**src/rtl/ro_puf_pkg.sv**
```systemverilog
// Shared state encoding, phase lengths and timer sizing for the RO PUF sequencer.
package ro_puf_pkg;

  typedef enum logic [2:0] {
    ST_IDLE,
    ST_CLEAR,
    ST_MEASURE,
    ST_SETTLE,
    ST_CAPTURE,
    ST_DONE
  } ro_puf_state_t;

  localparam int CLEAR_CYCLES  = 4;
  localparam int SETTLE_CYCLES = 4;
  localparam int NUM_VOTES     = 3;

  // Timer must hold WINDOW_CYCLES-1 as well as the fixed CLEAR/SETTLE reloads.
  function automatic int timer_width(input int window_cycles);
    int w;
    w = $clog2(window_cycles + 1);
    if (w < $clog2(CLEAR_CYCLES))  w = $clog2(CLEAR_CYCLES);
    if (w < $clog2(SETTLE_CYCLES)) w = $clog2(SETTLE_CYCLES);
    if (w < 1)                     w = 1;
    return w;
  endfunction

endpackage

```
**src/rtl/ro_puf_ctrl_window_timer.sv**
```systemverilog
// Loadable down-counter timing the CLEAR, MEASURE and SETTLE phases.
// Loading N-1 yields expire on the N-th cycle after the load.
module window_timer #(
  parameter int WIDTH = 11
) (
  input  logic             clk,
  input  logic             arst_n,
  input  logic             load,
  input  logic [WIDTH-1:0] load_value,
  output logic             expire
);

  logic [WIDTH-1:0] count_reg;

  always_ff @(posedge clk) begin
    if (!arst_n) begin
      count_reg <= '0;
    end else if (load) begin
      count_reg <= load_value;
    end else if (count_reg != '0) begin
      count_reg <= count_reg - WIDTH'(1);
    end
  end

  assign expire = (count_reg == '0);

endmodule

```
**src/rtl/ro_puf_ctrl.sv**
```systemverilog
// Ring-oscillator PUF measurement sequencer: clear, gate, settle, capture, compare.
// Optional build macro RO_PUF_CTRL_MAJORITY_EN runs three passes and votes the response.
module ro_puf_ctrl
  import ro_puf_pkg::*;
#(
  parameter int  NUM_BITS      = 32,
  parameter int  NUM_RO        = 16,
  parameter int  WINDOW_CYCLES = 1024,
  localparam int SEL_W         = $clog2(NUM_RO)
) (
  input  logic                clk,
  input  logic                arst_n,
  input  logic                start,
  input  logic [SEL_W-1:0]    sel_a,
  input  logic [SEL_W-1:0]    sel_b,
  output logic                busy,
  output logic                done,
  output logic                response,
  output logic                err,
  output logic                tie,
  output logic [SEL_W-1:0]    ro_sel_a,
  output logic [SEL_W-1:0]    ro_sel_b,
  output logic                ro_enable,
  output logic                cnt_clear,
  output logic                cnt_enable,
  input  logic [NUM_BITS-1:0] count_a,
  input  logic [NUM_BITS-1:0] count_b,
  output logic [NUM_BITS-1:0] count_a_q,
  output logic [NUM_BITS-1:0] count_b_q
);

  localparam int                 TIMER_W      = timer_width(WINDOW_CYCLES);
  localparam logic [TIMER_W-1:0] CLEAR_LOAD   = TIMER_W'(CLEAR_CYCLES - 1);
  localparam logic [TIMER_W-1:0] MEASURE_LOAD = TIMER_W'(WINDOW_CYCLES - 1);
  localparam logic [TIMER_W-1:0] SETTLE_LOAD  = TIMER_W'(SETTLE_CYCLES - 1);

  ro_puf_state_t state_reg, state_next;

  logic               timer_load;
  logic [TIMER_W-1:0] timer_value;
  logic               timer_expire;

  logic accept, illegal, last_pass;
  logic a_gt_b, a_eq_b, resp_next, tie_next, done_next;

  logic                busy_reg, done_reg, response_reg, err_reg, tie_reg;
  logic                ro_enable_reg, cnt_clear_reg, cnt_enable_reg, err_pending_reg;
  logic [SEL_W-1:0]    ro_sel_a_reg, ro_sel_b_reg;
  logic [NUM_BITS-1:0] count_a_q_reg, count_b_q_reg;

  window_timer #(
    .WIDTH(TIMER_W)
  ) u_timer (
    .clk       (clk),
    .arst_n    (arst_n),
    .load      (timer_load),
    .load_value(timer_value),
    .expire    (timer_expire)
  );

  assign illegal = (sel_a == sel_b) || (32'(sel_a) >= NUM_RO) || (32'(sel_b) >= NUM_RO);
  assign accept  = (state_reg == ST_IDLE) && start;

  // Compared against the live counter outputs during CAPTURE; they are static after SETTLE.
  assign a_gt_b = (count_a > count_b);
  assign a_eq_b = (count_a == count_b);

`ifdef RO_PUF_CTRL_MAJORITY_EN
  logic [1:0] pass_reg, vote_reg;
  logic       tie_any_reg;

  always_ff @(posedge clk) begin
    if (!arst_n) begin
      pass_reg    <= '0;
      vote_reg    <= '0;
      tie_any_reg <= 1'b0;
    end else if (accept) begin
      pass_reg    <= '0;
      vote_reg    <= '0;
      tie_any_reg <= 1'b0;
    end else if (state_reg == ST_CAPTURE) begin
      pass_reg    <= pass_reg + 2'd1;
      vote_reg    <= vote_reg + {1'b0, a_gt_b};
      tie_any_reg <= tie_any_reg | a_eq_b;
    end
  end

  assign last_pass = (pass_reg == 2'(NUM_VOTES - 1));
  assign resp_next = ((vote_reg + {1'b0, a_gt_b}) >= 2'((NUM_VOTES + 1) / 2));
  assign tie_next  = tie_any_reg | a_eq_b;
`else
  assign last_pass = 1'b1;
  assign resp_next = a_gt_b;
  assign tie_next  = a_eq_b;
`endif

  always_ff @(posedge clk) begin
    if (!arst_n) begin
      state_reg <= ST_IDLE;
    end else begin
      state_reg <= state_next;
    end
  end

  always_comb begin
    state_next  = state_reg;
    timer_load  = 1'b0;
    timer_value = '0;
    case (state_reg)
      ST_IDLE: begin
        if (start) begin
          if (illegal) begin
            state_next = ST_DONE;
          end else begin
            state_next  = ST_CLEAR;
            timer_load  = 1'b1;
            timer_value = CLEAR_LOAD;
          end
        end
      end
      ST_CLEAR: begin
        if (timer_expire) begin
          state_next  = ST_MEASURE;
          timer_load  = 1'b1;
          timer_value = MEASURE_LOAD;
        end
      end
      ST_MEASURE: begin
        if (timer_expire) begin
          state_next  = ST_SETTLE;
          timer_load  = 1'b1;
          timer_value = SETTLE_LOAD;
        end
      end
      ST_SETTLE: begin
        if (timer_expire) state_next = ST_CAPTURE;
      end
      ST_CAPTURE: begin
        if (last_pass) begin
          state_next = ST_DONE;
        end else begin
          state_next  = ST_CLEAR;
          timer_load  = 1'b1;
          timer_value = CLEAR_LOAD;
        end
      end
      // An illegal challenge enters DONE straight from IDLE and dwells one extra
      // cycle, so the pulse lands one cycle after busy rises.
      ST_DONE: begin
        if (done_reg) state_next = ST_IDLE;
      end
      default: state_next = ST_IDLE;
    endcase
  end

  assign done_next = (state_next == ST_DONE) && (state_reg != ST_IDLE);

  always_ff @(posedge clk) begin
    if (!arst_n) begin
      busy_reg        <= 1'b0;
      done_reg        <= 1'b0;
      response_reg    <= 1'b0;
      err_reg         <= 1'b0;
      tie_reg         <= 1'b0;
      ro_enable_reg   <= 1'b0;
      cnt_clear_reg   <= 1'b1;
      cnt_enable_reg  <= 1'b0;
      err_pending_reg <= 1'b0;
      ro_sel_a_reg    <= '0;
      ro_sel_b_reg    <= '0;
      count_a_q_reg   <= '0;
      count_b_q_reg   <= '0;
    end else begin
      busy_reg       <= (state_next != ST_IDLE);
      done_reg       <= done_next;
      cnt_clear_reg  <= (state_next == ST_IDLE) || (state_next == ST_CLEAR);
      ro_enable_reg  <= (state_next == ST_CLEAR) || (state_next == ST_MEASURE);
      cnt_enable_reg <= (state_next == ST_MEASURE);
      if (accept) begin
        ro_sel_a_reg    <= sel_a;
        ro_sel_b_reg    <= sel_b;
        err_pending_reg <= illegal;
      end
      if (state_reg == ST_CAPTURE) begin
        count_a_q_reg <= count_a;
        count_b_q_reg <= count_b;
      end
      if (done_next) begin
        err_reg      <= err_pending_reg;
        response_reg <= err_pending_reg ? 1'b0 : resp_next;
        tie_reg      <= err_pending_reg ? 1'b0 : tie_next;
      end
    end
  end

  assign busy       = busy_reg;
  assign done       = done_reg;
  assign response   = response_reg;
  assign err        = err_reg;
  assign tie        = tie_reg;
  assign ro_sel_a   = ro_sel_a_reg;
  assign ro_sel_b   = ro_sel_b_reg;
  assign ro_enable  = ro_enable_reg;
  assign cnt_clear  = cnt_clear_reg;
  assign cnt_enable = cnt_enable_reg;
  assign count_a_q  = count_a_q_reg;
  assign count_b_q  = count_b_q_reg;

endmodule

```
**config.mk**
```make
export PLATFORM = ihp-sg13g2
export DESIGN_NAME = ro_puf_ctrl
export DESIGN_NICKNAME = d
export VERILOG_FILES = /design/src/rtl/ro_puf_pkg.sv /design/src/rtl/ro_puf_ctrl_window_timer.sv /design/src/rtl/ro_puf_ctrl.sv
export SDC_FILE = /design/constraint.sdc
export NUM_CORES = 1
export LEC_CHECK = 0
export ABC_CLOCK_PERIOD_IN_PS = 2200
export BUFFER_PORTS_ARGS = -buffer_cell sg13g2_buf_2
export CORE_MARGIN = 22
export CORE_UTILIZATION = 54
export DETAILED_ROUTE_END_ITERATION = 8
export PLACE_DENSITY_LB_ADDON = 0.15
export SLEW_MARGIN = 20
export SYNTH_ARGS = -nofsm -noshare
export SYNTH_HDL_FRONTEND = slang
export SYNTH_HIERARCHICAL = 1
export SYNTH_SLANG_ARGS = --single-unit
export TNS_END_PERCENT = 5
```
**constraint.sdc**
```tcl
create_clock -name clk -period 2.2 [get_ports clk]
set_input_delay 0.11 -clock clk [delete_from_list [all_inputs] [get_ports clk]]
set_output_delay 0.11 -clock clk [all_outputs]
set_load 0.005 [all_outputs]
```
==> results of run 1 <==
timing repair:
item                                   in CTS  in global routing
hold buffers                               52                  0
setup buffers                               0                  0
endpoints found under the hold margin      54                  0
report_power, final:
part | switching [mW] | internal [mW]
clock network | 0.425 | 0.550
logic | 0.645 | 0.494
registers | 0.0885 | 2.60
total | 1.16 | 3.65
final timing paths:
path | slack [ps] | to | from
max | 410 | u_timer/count_reg[0]$_SDFFE_PN0P_ | u_timer/count_reg[0]$_SDFFE_PN0P_
min | 20 | err_pending_reg$_SDFFE_PN0P_ | start
max reg2reg | 410 | u_timer/count_reg[0]$_SDFFE_PN0P_ | u_timer/count_reg[0]$_SDFFE_PN0P_
min reg2reg | 300 | count_a_q[14]$_SDFFE_PN0P_ | count_a_q[14]$_SDFFE_PN0P_
per-layer routing:
layer / global-route usage [%] / vias up / wire length (um)
Metal1: - / 2610 / -
Metal2: 27.3 / 2292 / 12900
Metal3: 14.5 / 123 / 9140
Metal4: 0.312 / 0 / 716
Metal5: 0 / - / 0
final cells by class:
type,instances,area [um2]
flip-flops and latches,95,4650
multi-input cells,427,4110
clock inverters,1,5.44
fillers,751,4180
inverters,20,109
tie cells,96,697
repair buffers,251,2570
clock buffers,17,392
through the flow:
step	power, mW	std cells	worst slack, ps	hold WS [ps]
6_report	4.81	907	414	20.3
2_1_floorplan	3.44	676	634	215
5_1_grt	5.03	907	226	3.68
4_1_cts	4.81	907	448	0.250
3_5_place_dp	3.77	837	469	290
3_3_place_gp	3.71	837	560	286
logic make-up after synthesis:
kind of cell	count (synthesis)	share of synthesized area (%)
simple gates	282	27.0
compound gates	105	10.8
flops	95	50.5
buf+inv	58	4.67
xor+xnor	30	4.73
mux	10	1.97
other cells	3	0.236
layout by cell type, fill, tap and decap left out, drive strengths merged:
master and count:
a21o 1, and4 1, nand3 71, buf 216, xor2 25, xnor2 5, a22oi 5, tielo 1
nor2b 26, inv 21, a21oi 74, o21ai 19, nor3 14, nand2b 22, nor4 14, tiehi 95
or3 1, or2 1, dfrbpq 95, nand3b 5, mux2 10, nand4 4, nand2 65, a221oi 6
and2 15, dlygate4sd3 52, nor2 43
tightest hold or removal path: cells and delay by family:
family,cells,cell delay [ps]
AO/OA/AOI/OAI,1,70
buffers and inverters,1,70
AND/OR/NAND/NOR,1,60
==> results.txt, run 1 <==
- Max-fanout violation count: 1
* Power Density: between 300 and 400 nW/um2
- Counting flops and latches in the post-synthesis netlist gives 95.
* Wire length after detailed routing: 22700 um
* Endpoint class of the critical path: flip-flop
- Of all nets on the critical path, the largest fanout is 8.
* Via count of the first global-routing pass: 5190
- Antenna violations before repair: 0
* Hpwl dp: between 15000 and 20000 um
- In the synthesized netlist the dominant register cell turns out to be sg13g2_dfrbpq_1.
- The number of gates resized after CTS was 0.
- Largest delay contributor family on the critical path: simple AND/OR/NAND/NOR gates
* Signed area change from the synthesized netlist to the final layout: 36.1%
* Initial standard-cell utilization of the core: 55.1%
- H-tree Lvls: 4
* Critical Path Max Stage Delay: 320 ps
* Final-report setup violation count: 0
- Post-Synthesis Cell Area: 9210 um2
- Failing checks: fanout limit
- RSZ-0062 raised after global routing: no
- The first global-routing pass estimated 35500 um of wire.
* Clock Pin Slew Worst Setup and Hold Paths: ~40 ps
- Yosys instantiated no cell more often than sg13g2_dfrbpq_1.
- After floorplanning, the core was sized to cover 16700 um2.
- Traced cell by cell, the critical path runs through nor4_2 > nand3_1 > buf_1 > inv_1 > inv_1 > nor2_1 > nand2_1 > o21ai_1 > buf_1 > a22oi_1 > nor2_1.
* TritonCTS sink count: 95
* Clock tree from TritonCTS: done
- After detailed placement, the total cell area comes to ~11000 um2.
- The critical path is of the flip-flop to flip-flop type.
* Crit path buf inv count: 4
- For the worst-skew pair, the clock arrives at the later sink with an insertion delay of 340 ps.
- Based on the critical path, the design can be clocked at up to 560 MHz.
- Worst Setup Start Kind: flip-flop
- After the last flow step, the layout net total stands at 983.
- Ranking of synthesized cells by area: sg13g2_dfrbpq_1, sg13g2_a21oi_1, sg13g2_nand3_1, sg13g2_nand2_1, sg13g2_xor2_1
- Total via count after detailed routing: roughly 5000
- Fraction of final layout cells with drive strength greater than 1: 20.0%
* Total count of max-transition violations in the final report: 0
- Via-to-Cell Ratio: 5.54
- Slew margin rel.: 80.9%
- Utilization after layout: 75.0%
- For this block, the initial DRC count from the detailed router was 321.
- Clock tree synthesis selected as its root buffer the cell sg13g2_buf_4.
- The worst path in the final design needs a cycle of 1790 ps, including I/O delays and setup.
* Maximum number of buffers from clock root to sink: 2
- The count of nets left with antenna violations once routing finished came out at 0.
- The count of buffers added on input and output ports is roughly 150.
* Die Outline Area: 30500 um2
- Horizontal die dimension: 175 um
- Die extent in y: 175 um
* Sequential cell area fraction in the yosys report: 50.5%
* Netlist cell types: 32
- The worst-case IR drop observed on VDD is 11000 uV.
- Critical path depth: 11
* I/O pin count: 155
- Wire length per cell: 25.0 um
- Routability-driven placement congestion ratio: 0.595
* Required @ worst endpoint: 2400 ps
- Skew final: 3.99 ps
* Warning count from the yosys run: 4
- The worst hold path was traced through 3 stages.
- Post-synth top cells: sg13g2_dfrbpq_1, sg13g2_a21oi_1, sg13g2_nand3_1
- Final setup TNS: 0 ps
* Cell count after synthesis: 583
* Proportion of netlist area held by the largest area contributor: 50.5%
* Mean area per synthesized cell: 15.8 um2
* Post-synthesis cell type with the largest combined area: sg13g2_dfrbpq_1
* Data arrival at the endpoint of the critical path: 1990 ps
- Across the run, the number of max-cap violations was 0.
- Post-route fraction of the period consumed by the critical path: around four fifths
- Worst slew pin tran: 479 ps
* Total grt overflow: 0
- The flow ran to the end, but the final reports show violations.
* Total count of hold-check failures in the final report: 0
* Ant. Diodes: 0
* Residual DRC count: 0
* Post-route cell area: 12500 um2
- Leakage component of the power: 342 nW
* GRT Resource Usage Total: between 10% and 20%
* Class of the tightest hold or removal check: input pin to flip-flop
- For this floorplan the total number of well-tap instances is 0.
- Placement Rows: 34
- Clock buffer count from CTS: 17
- CP max stage cell: sg13g2_nor4_2
- The first TritonRoute pass finished after 4 iterations.
- The worst register-to-register path has a depth of 11.
* Maximum number of pins on one net before global-route repair: 17
(Power assumes the default switching activity.)
==> run 2: changes to the inputs <==
--- a/config.mk
+++ b/config.mk
@@ -5,10 +5,11 @@
 export SDC_FILE = /design/constraint.sdc
 export NUM_CORES = 1
 export LEC_CHECK = 0
-export ABC_CLOCK_PERIOD_IN_PS = 2200
+export ABC_AREA = 1
+export ABC_CLOCK_PERIOD_IN_PS = 1750
 export BUFFER_PORTS_ARGS = -buffer_cell sg13g2_buf_2
 export CORE_MARGIN = 22
-export CORE_UTILIZATION = 54
+export CORE_UTILIZATION = 53
 export DETAILED_ROUTE_END_ITERATION = 8
 export PLACE_DENSITY_LB_ADDON = 0.15
 export SLEW_MARGIN = 20
==> constraint.sdc (replaced) <==
create_clock -name clk -period 1.75 [get_ports clk]
set_input_delay 0.0875 -clock clk [delete_from_list [all_inputs] [get_ports clk]]
set_output_delay 0.0875 -clock clk [all_outputs]
set_load 0.005 [all_outputs]
==> run 2 against run 1 <==
  * The flow finishes with violations (fanout limit, setup timing)
  * Setup slack lost 430 ps
  * Count of clock-buffer cells in the layout is the same
  * Clock power grew 25%
  * Register-to-register slack lost 430 ps
  * Sequential power grew 24%
  * Die area shrank 0.55%
  * Clock skew grew 2.2 ps
  * Combinational power grew 6%
  * Synthesized area shrank 2.6%
  * Routed wire length shrank 1.0%
  * Largest power group unchanged
==> results.txt, run 2 <==
- The floorplan step defined a core boundary enclosing between 15000 and 20000 um2.
- At the pin with the least slew margin, the transition time is 293 ps.
* Power Density: between 400 and 500 nW/um2
* Initial standard-cell utilization of the core: a little over half
* 1st-pass router iterations: 4
* Placement Rows: 34
- Setup repair after global routing could not meet its margin everywhere.
- The first routing iteration left 354 violations.
- Cells fill 77.7% of the core in the end.
- The worst setup path is captured at a flip-flop.
- After detailed routing, the average wire length per cell comes to 22.5 um.
- Total of fill cells in the finished design: 716
- Via count of the first global-routing pass: 5175
- The final number of hold-violating endpoints came to 0.
* Hpwl dp: between 15000 and 20000 um
- Proportion of netlist area held by the largest area contributor: 51.9%
- Mean area per synthesized cell: 14.3 um2
- Run status: finished with violations
- Final #Nets: 1074
* Cell count after synthesis: around 630
- The clock net in this run drives a total of 95 sinks.
* Setup slack after layout: -21.0 ps
- Clock buffer count from CTS: 17
* Wire length after detailed routing: 22500 um
- TritonCTS built the clock tree.
* Highest ir drop seen on vdd: 12900 uV
* Count of inserted tapcells: 0
- Warning count from the yosys run: 4
- ANT nets after route: 0
* Final-report setup violation count: 5
- Die extent in y: around 170 um
* I/O pin count: between 150 and 200
- The total overflow left after global routing is 0.
- Leakage component of the power: 325 nW
- Of the cells placed in the final design, the portion with a size suffix greater than 1 is 22.8%.
- After detailed routing, no signal wire sits above Metal5.
- Count of buffers inserted at the top-level ports: 154
- The floorplan step defined a die boundary enclosing 30300 um2.
- In the finished design, the share of the clock period the worst path needs comes to 101%.
* Maximum number of buffers from clock root to sink: 2
- Sequential cells were found to cover 51.9% of the synthesized design area.
- Most repeated cell in the gate-level netlist after synthesis: sg13g2_inv_1
* Via-to-Cell Ratio: 5.22
- Number of storage elements in the synthesis netlist: 95
* Maximum number of pins on one net before global-route repair: 17
- The tightest min-delay check is of the input pin to flip-flop type.
- Synthesis instantiated 28 different standard cells from the library.
- Antenna violations before repair: 0
- In this run the worst path has a maximum fanout of 6.
* Horizontal die dimension: 174 um
- Data arrival at the endpoint of the critical path: 1980 ps
* Reported max-cap violation count: 0
- Worst-skew pair later-pin latency: 340 ps
- Ant. Diodes: 0
- The library cells used most frequently in the layout, excluding fill and tap cells, are sg13g2_buf_2, sg13g2_inv_1, sg13g2_tiehi.
* Main flop type after synthesis: sg13g2_dfrbpq_1
- In this run the cell area measured after placement is 11200 um2.
- Most common cell after layout, fill and taps aside: sg13g2_buf_2
- Reg-to-reg slack, setup: -20 ps
- The checks that failed: fanout limit, setup timing.
- Clock Pin Slew Worst Setup and Hold Paths: 40 ps
- Residual DRC count: 0
- H-tree Lvls: 4
* Min Tclk post-route: 1770 ps
* Highest achievable clock rate: roughly 560 MHz
- Signed area change from the synthesized netlist to the final layout: 44.3%
- After detailed routing, the Metal3 layer carries slightly below 9000 um of wire.
- The cell sitting at the root of the clock tree is a sg13g2_buf_4.
- Post-Synthesis Cell Area: 8970 um2
* First-pass GRT wire length: 34300 um
- Total count of max-transition violations in the final report: 0
- GRT Resource Usage Total: 9.91%
- Detailed routing placed a total of 986 um of wire on Metal4.
- For the final database, setup skew stands at 6.23 ps.
- Max-fanout violation count: 1
- Total via count after detailed routing: 5211
- Summed over all instances, the cell type with the most area after synthesis is sg13g2_dfrbpq_1.
- Critical path start-end classification: flip-flop to flip-flop
- Measured against its own limit, the worst slew margin works out to 88.3%.
* Post-route cell area: 12900 um2
- Post-synth top cells: sg13g2_inv_1, sg13g2_a21oi_1, sg13g2_dfrbpq_1
- Ranked by total cell area, the synthesized netlist is headed by sg13g2_dfrbpq_1, sg13g2_a21oi_1, sg13g2_o21ai_1, sg13g2_inv_1, sg13g2_nand2_1.
- At the worst endpoint, the required time is 1950 ps.
* Routability-driven placement congestion ratio: 0.568
- WL Metal2: ~13000 um
* Worst Setup Start Kind: flip-flop
[run 2: through the flow]
stage	worst slack [ps]	instances	setup TNS (ps)	hold WS [ps]	power, mW
2_1_floorplan	-129	719	-1060	197	3.93
3_3_place_gp	84.4	895	0	274	4.27
3_5_place_dp	-113	895	-409	277	4.33
4_1_cts	30.4	992	0	47.6	5.70
5_1_grt	-108	998	-781	82.8	6.00
6_report	-21.0	998	-36.2	55.0	5.76
[run 2: routing by layer]
metal,global-route usage [%],vias up
Metal1,-,2719
Metal2,26.7,2330
Metal4,0.746,2
Metal3,13.9,160
Metal5,0,-
[run 2: kinds of logic after synthesis]
kind of cell / synth area share, %
other cells: 0.243
simple gates: 17.1
flops: 51.9
xor+xnor: 0.971
compound gates: 19.1
buf+inv: 10.7
[run 2: worst paths after layout]
path | depth (start not counted) | startpoint | endpoint
max | 13 | u_timer/count_reg[0]$_SDFFE_PN0P_ | u_timer/count_reg[8]$_SDFFE_PN0P_
min | 4 | start | err_pending_reg$_SDFFE_PN0P_
max reg2reg | 13 | u_timer/count_reg[0]$_SDFFE_PN0P_ | u_timer/count_reg[8]$_SDFFE_PN0P_
min reg2reg | 2 | count_a_q[6]$_SDFFE_PN0P_ | count_a_q[6]$_SDFFE_PN0P_
[run 2: worst max-delay path, cell delays in order (launching register included)]
cell	delay [ps]
sg13g2_dfrbpq_2	190
sg13g2_nor2_2	70
sg13g2_nand4_1	160
sg13g2_nor3_2	130
sg13g2_nand4_1	170
sg13g2_nor2_2	120
sg13g2_buf_2	120
sg13g2_nand3_1	120
sg13g2_nand3b_1	150
sg13g2_buf_2	140
sg13g2_inv_4	40
sg13g2_nand2_2	40
sg13g2_nand2_2	120
sg13g2_nor2b_1	80
[run 2: where the power goes]
group,internal [mW],switching [mW],total [mW]
clock network,0.691,0.529,1.22
logic,0.532,0.681,1.21
registers,3.25,0.0791,3.33
total,4.47,1.29,5.76
[run 2: what timing repair did]
item,in CTS,in global routing
resized for setup,3,13
hold buffers,73,0
pin swaps,4,8
setup buffers,6,7
setup endpoints to repair,9,10
endpoints found under the hold margin,73,0
gates cloned,0,0
[run 2: final cells by class]
| type | count | area, um2 | share of cell area (%) |
|---|---|---|---|
| clock buffers | 17 | 392 | 3.03 |
| repair buffers | 288 | 3060 | 23.6 |
| flip-flops and latches | 95 | 4660 | 36.0 |
| multi-input cells | 364 | 3370 | 26.0 |
| clock inverters | 1 | 5.44 | 0.0420 |
| inverters | 137 | 771 | 5.96 |
| tie cells | 96 | 697 | 5.38 |
